`src/rtl/otter_fetch_unit.sv`:
```
// OTTER instruction-fetch stage: owns the fetch PC, issues in-order imem
// requests, buffers returned words with their PCs and presents them to DE.
module otter_fetch_unit #(
    parameter logic [31:0] RESET_VEC  = 32'h0000_0000,
    parameter int          FIFO_DEPTH = 2,
    parameter int          MAX_OUTST  = 2
) (
    input  logic        CLK,
    input  logic        RST_N,
    input  logic        STALL,
    input  logic        FLUSH,
    input  logic [1:0]  pc_source,
    input  logic [31:0] jalr_target,
    input  logic [31:0] branch_target,
    input  logic [31:0] jal_target,
    output logic        imem_req,
    output logic [31:0] imem_addr,
    input  logic        imem_gnt,
    input  logic        imem_rvalid,
    input  logic [31:0] imem_rdata,
    output logic        de_valid,
    output logic [31:0] de_pc,
    output logic [31:0] de_pc4,
    output logic [31:0] de_ir
);

    localparam int PW = (FIFO_DEPTH > 1) ? $clog2(FIFO_DEPTH) : 1;
    localparam int CW = $clog2(2 * FIFO_DEPTH + 1);
    localparam logic [CW-1:0] DEPTH_C = CW'(FIFO_DEPTH);
    localparam logic [CW-1:0] MAXO_C  = CW'(MAX_OUTST);
    localparam logic [PW-1:0] PTR_ONE = PW'(1);
    localparam logic [CW-1:0] CNT_ONE = CW'(1);

    logic [31:0]   fetch_pc;
    logic [CW-1:0] ocnt;
    logic [CW-1:0] dcnt;
    logic [CW-1:0] fcnt;
    logic [PW-1:0] pq_wr;
    logic [PW-1:0] pq_rd;
    logic [PW-1:0] f_wr;
    logic [PW-1:0] f_rd;

    logic [31:0] pq_mem [FIFO_DEPTH];
    logic [31:0] f_pc   [FIFO_DEPTH];
    logic [31:0] f_ir   [FIFO_DEPTH];

    logic          redirect;
    logic [31:0]   target;
    logic [CW-1:0] credit;
    logic          issue;
    logic          drop;
    logic          push;
    logic          pop;

    always_comb begin
        target = 32'h0;
        case (pc_source)
            2'd1:    target = jalr_target;
            2'd2:    target = branch_target;
            2'd3:    target = jal_target;
            default: target = 32'h0;
        endcase
    end

    assign redirect = (pc_source != 2'd0);

    // Credit counts live (non-dropped) requests plus buffered words,
    // so every accepted response is guaranteed a FIFO slot.
    assign credit = (ocnt - dcnt) + fcnt;

    assign imem_req  = RST_N && !redirect
                       && (ocnt < MAXO_C)
                       && (credit < DEPTH_C);
    assign imem_addr = fetch_pc;

    assign issue = imem_req && imem_gnt;
    assign drop  = imem_rvalid && (redirect || (dcnt != '0));
    assign push  = imem_rvalid && !drop;

    assign de_valid = (fcnt != '0);
    assign pop      = de_valid && !STALL;

    assign de_pc  = de_valid ? f_pc[f_rd] : 32'h0;
    assign de_ir  = de_valid ? f_ir[f_rd] : 32'h0;
    assign de_pc4 = de_valid ? (f_pc[f_rd] + 32'd4) : 32'h0;

    always_ff @(posedge CLK or negedge RST_N) begin
        if (!RST_N) begin
            fetch_pc <= RESET_VEC;
            ocnt     <= '0;
            dcnt     <= '0;
            fcnt     <= '0;
            pq_wr    <= '0;
            pq_rd    <= '0;
            f_wr     <= '0;
            f_rd     <= '0;
        end else begin
            if (redirect) begin
                fetch_pc <= {target[31:2], 2'b00};
            end else if (issue) begin
                fetch_pc <= fetch_pc + 32'd4;
            end

            if (issue) begin
                pq_wr <= pq_wr + PTR_ONE;
            end
            if (imem_rvalid) begin
                pq_rd <= pq_rd + PTR_ONE;
            end

            ocnt <= ocnt + CW'(issue) - CW'(imem_rvalid);

            // Everything still in flight after a redirect belongs to the
            // abandoned path.
            if (redirect) begin
                dcnt <= ocnt - CW'(imem_rvalid);
            end else if (imem_rvalid && (dcnt != '0)) begin
                dcnt <= dcnt - CNT_ONE;
            end

            if (redirect) begin
                fcnt <= '0;
                f_wr <= '0;
                f_rd <= '0;
            end else begin
                if (push) begin
                    f_wr <= f_wr + PTR_ONE;
                end
                if (pop) begin
                    f_rd <= f_rd + PTR_ONE;
                end
                fcnt <= fcnt + CW'(push) - CW'(pop);
            end
        end
    end

    // Storage needs no reset: validity is tracked by the counters.
    always_ff @(posedge CLK) begin
        if (issue) begin
            pq_mem[pq_wr] <= fetch_pc;
        end
        if (push) begin
            f_pc[f_wr] <= pq_mem[pq_rd];
            f_ir[f_wr] <= imem_rdata;
        end
    end

    a_rvalid_outst: assert property (
        @(posedge CLK) disable iff (!RST_N)
        imem_rvalid |-> (ocnt != '0));

    a_flush_match: assert property (
        @(posedge CLK) disable iff (!RST_N)
        FLUSH == redirect);

endmodule
```
`config.mk`:
```
export PLATFORM = asap7
export DESIGN_NAME = otter_fetch_unit
export DESIGN_NICKNAME = d
export VERILOG_FILES = /design/src/rtl/otter_fetch_unit.sv
export SDC_FILE = /design/constraint.sdc
export NUM_CORES = 1
export LEC_CHECK = 0
export BUFFER_PORTS_ARGS = -buffer_cell BUFx4_ASAP7_75t_R
export CORE_MARGIN = 1
export CORE_UTILIZATION = 35
export CORNER = BC
export CTS_CLUSTER_DIAMETER = 30
export DETAILED_ROUTE_END_ITERATION = 8
export MAX_ROUTING_LAYER = M5
export PLACE_DENSITY_LB_ADDON = 0.1
export SLEW_MARGIN = 25
export SYNTH_ARGS = -nofsm -noshare
export SYNTH_HDL_FRONTEND = slang
export SYNTH_SLANG_ARGS = --single-unit
```
`constraint.sdc`:
```
# times in ps, capacitances in fF
create_clock -name CLK -period 360 [get_ports CLK]
set_input_delay 36 -clock CLK [delete_from_list [all_inputs] [get_ports CLK]]
set_output_delay 36 -clock CLK [all_outputs]
set_load 1 [all_outputs]
```
==> impl_results.md, run 1 <==
* WL final at 4.34 mm
* P_int at between 2000 and 3000 uW
* CTS sink cnt at between 200 and 250
* Global-route wire length before repair at between 6 and 7 mm
* Vias per cell at 6.65
* Antenna-violating nets left at 0
* CTS max path bufs at 3
* Area Growth Syn to Fin at 24.7%
* LEAKAGE at 0.148 uW
* Seq/Total Area, Yosys at 0.394
* CP max FO at 6
* Fill count at 2,654
* Crit-path cells: BUFx3, BUFx6f, OR3x1, OR2x2, AO211x2, OR3x2, BUFx6f, NOR2x1, XNOR2x2, AND2x2, BUFx4
* Most frequent cells in the layout: BUFx4 (237), AO21x1 (219), DFFHQNx1 (184)
* All-Layer GR Usage at 0.112
* Power, Total at 3920 uW
* Vias in the first global route at 11,875
* RSZ-0062 raised after global routing: yes
* GRT Residual Overflow at 0
* Crit path launch type: register
* Io pins at 266
* Sw Share at 0.314
* CP most frequent cell: BUFx6f
* H-tree levels at 1
* Final setup violation count at 12
* Starting Density at 0.352
* P_sw at roughly 1200 uW
* DP HPWL at 3.18 mm
* Worst-case clock skew at 6.23 ps
* Vias at 12,791
* Clock latency on the worst-skew pair at 64 ps
* Placement Rows at 83
* CTS tree: done
* Net count of the finished layout at 1,889
* Final WS setup at -11.4 ps
* Nature of the critical path endpoint: primary output
* Critical path's largest stage delay at 47 ps
* CTS buffer count at 15
* Fraction of layout cells with a size suffix above 1 at 0.417
* GPL Wtd Cong at 0.580
* CTS root buffer: BUFx8
* Most common cell after layout, fill and taps aside: BUFx4
* #FFs+latches synth at 227
* Relative slew slack at 0.609
* Status: complete, but fails checks
* Asr flop ratio synth at 0.189
* Worst path top cell family by delay: simple AND/OR/NAND/NOR gates
* Drt drc at 0
* Cell area after synthesis at 177 sq um
* Initial DRC count at 318
* Total negative slack at -85.4 ps
* Place WS at 3.99 ps
* DR pass1 iterations at 4
* MaxCap Viol Count at 0
* Comb pwr share at 0.409
* Syn. warnings at 1
* Die area at 601 sq um
* Largest net degree at the start of global routing at 45
* WP buf/inv at 4
* Req. time, crit path at 324 ps
* Antenna Cells at 0
* Fin. max-slew vios at 0
* Input/output buffers at 252
* Synth Area per Inst at roughly 0.13 sq um
* Clock network power share at 0.190
* Crit path time final at 371 ps
* Worst vdd rail ir drop at around 5.6 mV
* Crit path kind: reg -> out
* PwrDens at 17,700 nW/um^2
* Core footprint at 503 sq um
* Critical-path top delay cell: DFFASRHQNx1
* Die width at approximately 25 um
* Reg power frac at 0.401
* Clk slew on worst S/H paths at 15 ps
* Actual slew at the worst max-slew pin at 125 ps
* Final Hold Viols at 0
* Wire length per cell at 2.26 um
* Failing checks: setup timing
* Worst EP arrival at between 300 and 400 ps
* Max Clock Freq at 2690 MHz
* Netlist cell types at 37
* Ys flop type: DFFHQNx1
* Worst Hold Class: in -> reg
* Die Y at 24.5 um
* Period Utilization, post-route at 1.03
* Gate Count Post-Synth at between 1,000 and 1,500
synth_stat cells, types with 4 or more instances:
master	instances	area, sq um
FAx1	4	0.816
INVx1	124	5.42
AO21x1	226	19.8
OAI21x1	9	1.05
AND3x1	17	1.49
OA211x2	53	6.18
AND2x2	91	7.96
BUFx2	99	7.22
NAND2x1	119	10.4
OR4x1	19	1.94
DFFASRHQNx1	43	16.3
NOR2x1	164	14.3
OR2x2	11	0.962
OA21x2	111	11.3
AO22x1	7	0.919
AOI21x1	11	1.28
AOI22x1	4	0.583
XOR2x2	15	2.41
OR3x1	37	3.24
NOR3x1	5	0.802
DFFHQNx1	184	53.7
AO221x1	5	0.729
XNOR2x2	31	4.97
flip-flops by register name, indices dropped and copies added (netlist names):
name / count
ocnt: 3
f_rd: 1
dcnt: 3
f_pc: 60
fcnt: 3
imem_addr: 30
pq_rd: 1
f_ir: 64
pq_mem: 60
f_wr: 1
pq_wr: 1
final cells by class:
type / count / area [sq um] / area share
Clock buffer: 20 / 4.90 / 0.0222
Clock inverter: 5 / 0.729 / 0.00330
Inverter: 124 / 5.50 / 0.0249
Multi-Input combinational cell: 961 / 95.9 / 0.434
Sequential cell: 227 / 70.0 / 0.316
Tap cell: 166 / 4.84 / 0.0219
Tie cell: 49 / 2.14 / 0.00969
Timing Repair Buffer: 371 / 37.1 / 0.168
metrics by stage:
step                      cells  cell area, sq um   util  hold slack [ps]
after floorplan            1462               179      -             19.1
after global placement     1821               207  0.411             43.7
after detailed placement   1821               207  0.411             43.9
after CTS                  1899               218  0.432            0.221
after global routing       1923               221  0.439           0.0587
final                      1923               221  0.439             4.11
what timing repair did:
item / 4_1_cts / 5_1_grt
endpoints found under the setup margin: 19 / 21
gates cloned: 4 / 1
hold buffers: 40 / 4
pin swaps: 12 / 35
resized for setup: 33 / 42
setup buffers: 9 / 21
endpoints found under the hold margin: 72 / 5
path summary, 6_finish.rpt:
path | start | to | slack (ps) | cells after the start
max | f_rd$_DFFE_PN0P_ | de_pc4[15] | -11 | 11
min reg2reg | imem_addr[5]$_DFFE_PN0P_ | imem_addr[5]$_DFFE_PN0P_ | 44 | 1
min in group asynchronous | RST_N | imem_addr[24]$_DFFE_PN0P_ | 12 | 3
max in group asynchronous | RST_N | imem_addr[10]$_DFFE_PN0P_ | 310 | 3
max reg2reg | dcnt[1]$_DFFE_PN0P_ | imem_addr[11]$_DFFE_PN0P_ | 19 | 12
min | branch_target[19] | imem_addr[19]$_DFFE_PN0P_ | 4 | 4
routing by layer:
metal / up-vias / GRT usage / wire length, um
M1: 5282 / - / -
M2: 6839 / 0.212 / 1890
M3: 576 / 0.165 / 1940
M4: 94 / 0.0293 / 407
M5: 0 / 0.0138 / 93
M6: 0 / - / 0
M7: - / - / 0
tightest hold or removal path, cell delays in order:
cell and delay [ps]:
BUFx4 15, OA21x2 16, OAI21x1 5, AOI21x1 6
kinds of logic (layout without fill, tap and decap cells):
logic type                 Yosys count  after routing  synth area share
AOI/OAI and AO/OA                  439            439             0.249
xor gates and xnor gates            47             47            0.0426
adders and majority gates            4              4           0.00460
buffers and inverters              226            520            0.0728
DFF                                227            227             0.394
other                                2             49          0.000493
and+or+nand+nor                    470            471             0.236
power groups by stage:
stage	Combinational [uW]	Sequential (uW)	Clock, uW
after global routing	1690	1590	786
final	1600	1570	746
after detailed placement	1530	1610	0
after global placement	1520	1610	0
after floorplan	1290	1590	0
after CTS	1560	1580	760
No activity file was read; power rests on OpenSTA's default activity.
==> run 2, diff against run 1 <==
==> constraint.sdc (replaced) <==
# times in ps, capacitances in fF
create_clock -name CLK -period 360 [get_ports CLK]
set_input_delay 36 -clock CLK [delete_from_list [all_inputs] [get_ports CLK]]
set_output_delay 36 -clock CLK [all_outputs]
set_load 5 [all_outputs]
==> impl_results.md, run 2 (same netlist as run 1, synthesis figures left out) <==
* Critical-path top delay cell: DFFASRHQNx1
* Crit path launch: f_rd$_DFFE_PN0P_
* Failing checks: setup timing
* Starting Density at 0.352
* CTS sink cnt at 227
* Final Cell Area at 221 sq um
* Crit path time final at between 300 and 400 ps
* Worst vdd rail ir drop at 5.19 mV
* Antenna Cells at 0
* H-tree levels at 1
* Global-route wire length before repair at 6.58 mm
* Inst Count DP at 1,822
* Crit-path cells: BUFx10, OR4x1, OA31x2, OR5x1, OR3x1, OR3x1, OR4x1, NAND2x1, BUFx6f
* Die Y at about 25 um
* Final Hold Viols at 0
* Final WS setup at -15.4 ps
* Vias in the first global route at 12,172
* CTS tree: done
* Die width at 24.5 um
* Dpl cell area at 207 sq um
* Most frequent cells in the layout: BUFx4 (237), AO21x1 (218), DFFHQNx1 (184)
* MaxCap Viol Count at 0
* Initial DRC count at 193
* RR Startpoint: dcnt[1]$_DFFE_PN0P_
* RSZ-0062 raised after global routing: yes
* Worst Hold Class: in -> reg
* CTS max path bufs at 3
* Area Growth Syn to Fin at 24.7%
* Biggest register: f_ir
* All-Layer GR Usage at 0.111
* CTS root buffer: BUFx8
* Clk slew on worst S/H paths at between 15 and 20 ps
* Crit path kind: reg -> out
* Worst-case clock skew at 5.60 ps
* Clock latency on the worst-skew pair at 64 ps
* GPL Wtd Cong at 0.578
* CTS buffer count at 15
* Crit path launch type: register
* Largest net degree at the start of global routing at 47
* DR pass1 iterations at 3
* Period Utilization, post-route at 1.04
* Largest regs: f_ir: 64 flops, f_pc: 60 flops, pq_mem: 60 flops
* DP HPWL at ~3.2 mm
* Core footprint at 503 sq um
* Die area at between 600 and 700 sq um
* Place WS at roughly 11 ps
* Status: complete, but fails checks
* Nature of the critical path endpoint: primary output
* Req. time, crit path at 324 ps
* Worst EP arrival at 339 ps
* Fin. max-slew vios at 0
* Vias at 12,839
* Sw Share at 0.321
* Hold_sp: branch_target[29]
* Vias per cell at 6.66
* Placement Rows at 83
* Most common cell after layout, fill and taps aside: BUFx4
* GRT Residual Overflow at 0
* Fraction of layout cells with a size suffix above 1 at 0.420
* Net count of the finished layout at 1,893
* Layout Cells excl Fill at around 1,900
* Final setup violation count at 11
* Wire length per cell at 2.23 um
* LEAKAGE at around 0.15 uW
* Drt drc at 0
* Comb pwr share at 0.420
* Input/output buffers at 252
* Critical path's largest stage delay at 56 ps
* CP max FO at 8
* PwrDens at 18,000 nW/um^2
* WL final at 4.30 mm
* Number of flip-flops in the largest register at 64
* Io pins at 266
* Relative slew slack at 0.619
* Final Core Density at 0.439
* Clock network power share at 0.184
* Antenna-violating nets left at 0
* Reg power frac at 0.396
* Max Clock Freq at about 2700 MHz
* Actual slew at the worst max-slew pin at 122 ps
* P_int at 2700 uW
* P_sw at approximately 1300 uW
-- run 2: cell types whose count changed in the layout (fill, tap and decap cells not counted), sizes merged --
cell  change
INV       -2
BUF       +6
-- run 2: layout make-up --
class                   instances  area, sq um
fillers                      2691          282
tie cells                      49         2.14
clock buffers                  22         5.02
multi-input cells             961         95.7
inverters                     124         5.45
repair buffers                375         37.6
clock inverters                 3        0.481
well taps                     166         4.84
flip-flops and latches        227         70.0
-- run 2: repair_timing --
action	4_1_cts	5_1_grt
endpoints found under the setup margin	17	22
cloned	4	0
setup buffers	18	16
hold buffers	42	1
hold endpoints to repair	73	1
pin swaps	25	14
gates resized for setup	51	11
-- run 2: path summary, 6_finish.rpt --
path                                                  end  slack, ps  cells after the start
worst max-delay path                           de_pc4[31]        -15                      9
worst min-delay path            imem_addr[29]$_DFFE_PN0P_          2                      3
worst max register to register  imem_addr[11]$_DFFE_PN0P_         13                     12
worst min register to register   imem_addr[5]$_DFFE_PN0P_         45                      1
max in group asynchronous       imem_addr[10]$_DFFE_PN0P_        326                      2
min in group asynchronous       imem_addr[29]$_DFFE_PN0P_          2                      2
-- run 2: worst max-delay path: cells and delay by family (launching register included) --
family,cells,cell delay [ps]
AO/OA/AOI/OAI,1,22
buffers and inverters,2,41
flip-flops,1,56
AND/OR/NAND/NOR,6,155
-- run 2: power by group through the flow --
stage	logic, uW	registers, uW	clock network, uW
after CTS	1650	1580	746
after global placement	1580	1610	0
after global routing	1750	1590	775
after floorplan	1350	1590	0
final	1670	1580	733
after detailed placement	1590	1610	0
-- run 2: through the flow --
stage | hold WS (ps) | power (uW) | TNS [ps]
6_report | 1.65 | 3980 | -79.9
5_1_grt | 0.199 | 4120 | -253
4_1_cts | 0.563 | 3980 | -159
3_5_place_dp | 44.0 | 3200 | 0
3_3_place_gp | 44.1 | 3190 | 0
2_1_floorplan | 19.1 | 2940 | 0
-- run 2: per-layer routing --
| layer | vias up | routed length [um] | GRT usage |
|---|---|---|---|
| M7 | - | 0 | - |
| M1 | 5289 | - | - |
| M2 | 6931 | 1910 | 0.211 |
| M4 | 96 | 376 | 0.0299 |
| M6 | 0 | 0 | - |
| M5 | 0 | 96 | 0.0145 |
| M3 | 523 | 1910 | 0.162 |
==> run 3, diff against run 2 <==
--- a/config.mk
+++ b/config.mk
@@ -6,6 +6,7 @@
 export NUM_CORES = 1
 export LEC_CHECK = 0
 export BUFFER_PORTS_ARGS = -buffer_cell BUFx4_ASAP7_75t_R
+export CORE_ASPECT_RATIO = 0.75
 export CORE_MARGIN = 1
 export CORE_UTILIZATION = 35
 export CORNER = BC
==> impl_results.md, run 3 (same netlist as run 1, synthesis figures left out) <==
* Crit-path cells: BUFx3, AND2x2, AO21x1, OR5x2, OR3x1, OR3x1, OR4x1, NAND2x1, BUFx6f
* Largest regs: f_ir: 64 flops, f_pc: 60 flops, pq_mem: 60 flops
* CTS tree: done
* Crit path kind: reg -> out
* Final Hold Viols at 3
* Place WS at 12.6 ps
* RSZ-0062 raised after global routing: yes
* Max Clock Freq at ~2700 MHz
* Antenna Cells at 0
* P_int at around 2700 uW
* Most frequent cells in the layout: BUFx4 (234), AO21x1 (223), DFFHQNx1 (184)
* CP max FO at 15
* Period Utilization, post-route at 1.04
* Placement Rows at 71
* DR pass1 iterations at 6
* Io pins at 266
* P_sw at between 1000 and 1500 uW
* CTS buffer count at 14
* WL final at 4.56 mm
* Largest net degree at the start of global routing at 44
* Vias at approximately 13,000
* Clk slew on worst S/H paths at approximately 17 ps
* Crit path launch type: register
* CTS root buffer: BUFx8
* Crit path time final at roughly 370 ps
* Wire length per cell at approximately 2.3 um
* Critical path's largest stage delay at 47 ps
* Clock latency on the worst-skew pair at 65 ps
* Worst-case clock skew at 7.14 ps
* Area Growth Syn to Fin at 25.7%
* CTS max path bufs at 3
* CP most frequent cell: OR3x1
* Nature of the critical path endpoint: primary output
* Final WS setup at -12.6 ps
* Input/output buffers at between 200 and 300
* GPL Wtd Cong at 0.622
* Power, Total at 4010 uW
* Number of flip-flops in the largest register at 64
* Die Y at 21.5 um
* H-tree levels at 1
* Die width at 28.0 um
* Critical-path top delay cell: OR5x2
* Fin. max-slew vios at 0
* Sw Share at 0.322
* Crit path launch: f_rd$_DFFE_PN0P_
* Net count of the finished layout at 1,902
* Multi-input gate area at about 96 sq um
* Final setup violation count at 15
* Status: complete, but fails checks
* Antenna-violating nets left at 0
* Relative slew slack at 0.608
* Vias in the first global route at 12,158
* DP HPWL at 3.42 mm
* GRT Residual Overflow at 0
* FF+latch area at 70.0 sq um
* Worst EP arrival at 337 ps
* Fill count at 2,560
* Worst vdd rail ir drop at 6.01 mV
* MaxCap Viol Count at 0
* Worst hold margin at -1.01 ps
* PwrDens at 18,000 nW/um^2
* Comb pwr share at 0.414
* RR Startpoint: dcnt[1]$_DFFE_PN0P_
* Core footprint at 497 sq um
* Worst Hold Class: in -> async
* Most common cell after layout, fill and taps aside: BUFx4
* Biggest register: f_ir
* CTS sink cnt at about 230
* Drt drc at 0
* LEAKAGE at between 0.1 and 0.15 uW
* Starting Density at 0.357
* Failing checks: hold timing, setup timing
* Global-route wire length before repair at roughly 6.8 mm
* Actual slew at the worst max-slew pin at 125 ps
* Vias per cell at 6.91
* Initial DRC count at about 270
* Fraction of layout cells with a size suffix above 1 at 0.420
* All-Layer GR Usage at 0.115
* Reg power frac at 0.397
* Req. time, crit path at 324 ps
* Clock network power share at 0.190
* Die area at 602 sq um
run 3: changes by cell type in the layout (fill, tap and decap cells not counted), sizes merged:
cell	previous run	this run
INV	126	128
CKINVDC	1	2
BUF	397	403
run 3: final cells by class:
type,instances,share of cell area
multi-input cells,961,0.429
well taps,178,0.0233
flip-flops and latches,227,0.314
clock inverters,6,0.00451
inverters,124,0.0245
clock buffers,18,0.0222
repair buffers,385,0.173
tie cells,49,0.00962
run 3: repair_timing:
item,in CTS,in global routing
hold buffers,54,3
setup endpoints to repair,21,19
endpoints found under the hold margin,73,3
gates cloned,2,1
resized for setup,50,17
setup buffers,16,15
pin swaps,19,20
run 3: worst max-delay path: cells and delay by family (launching register included):
family,cells,cell delay [ps]
AND/OR/NAND/NOR,6,163
flip-flops,1,46
buffers and inverters,2,39
AO/OA/AOI/OAI,1,18
run 3: path summary, 6_finish.rpt:
kind	to	cells past startpoint	slack [ps]
worst max-delay path	de_pc4[31]	9	-13
worst min-delay path	imem_addr[19]$_DFFE_PN0P_	2	-1
worst max register to register	ocnt[2]$_DFF_PN0_	12	12
worst min register to register	imem_addr[5]$_DFFE_PN0P_	1	44
max in group asynchronous	imem_addr[22]$_DFFE_PN0P_	2	322
min in group CLK	imem_addr[19]$_DFFE_PN0P_	4	2
run 3: power by group through the flow:
stage	clock [uW]	combinational, uW	sequential, uW
3_3_place_gp	0	1590	1620
2_1_floorplan	0	1350	1590
5_1_grt	803	1740	1610
6_report	762	1660	1590
4_1_cts	775	1650	1590
3_5_place_dp	0	1590	1620
run 3: metrics by stage:
stage          setup TNS [ps]  std cells  area (sq um)  utilization
3_5_place_dp                0       1835           208        0.418
4_1_cts                  -108       1931           221        0.444
2_1_floorplan               0       1462           179            -
6_report                -87.8       1948           223        0.449
5_1_grt                  -283       1948           223        0.449
3_3_place_gp                0       1835           208        0.418
run 3: per-layer routing:
layer / vias to the layer above / global-route usage / routed length (um)
M7: - / - / 0
M6: 0 / - / 0
M5: 0 / 0.0274 / 272
M4: 272 / 0.0228 / 284
M3: 643 / 0.169 / 2060
M2: 7236 / 0.213 / 1940
M1: 5309 / - / -
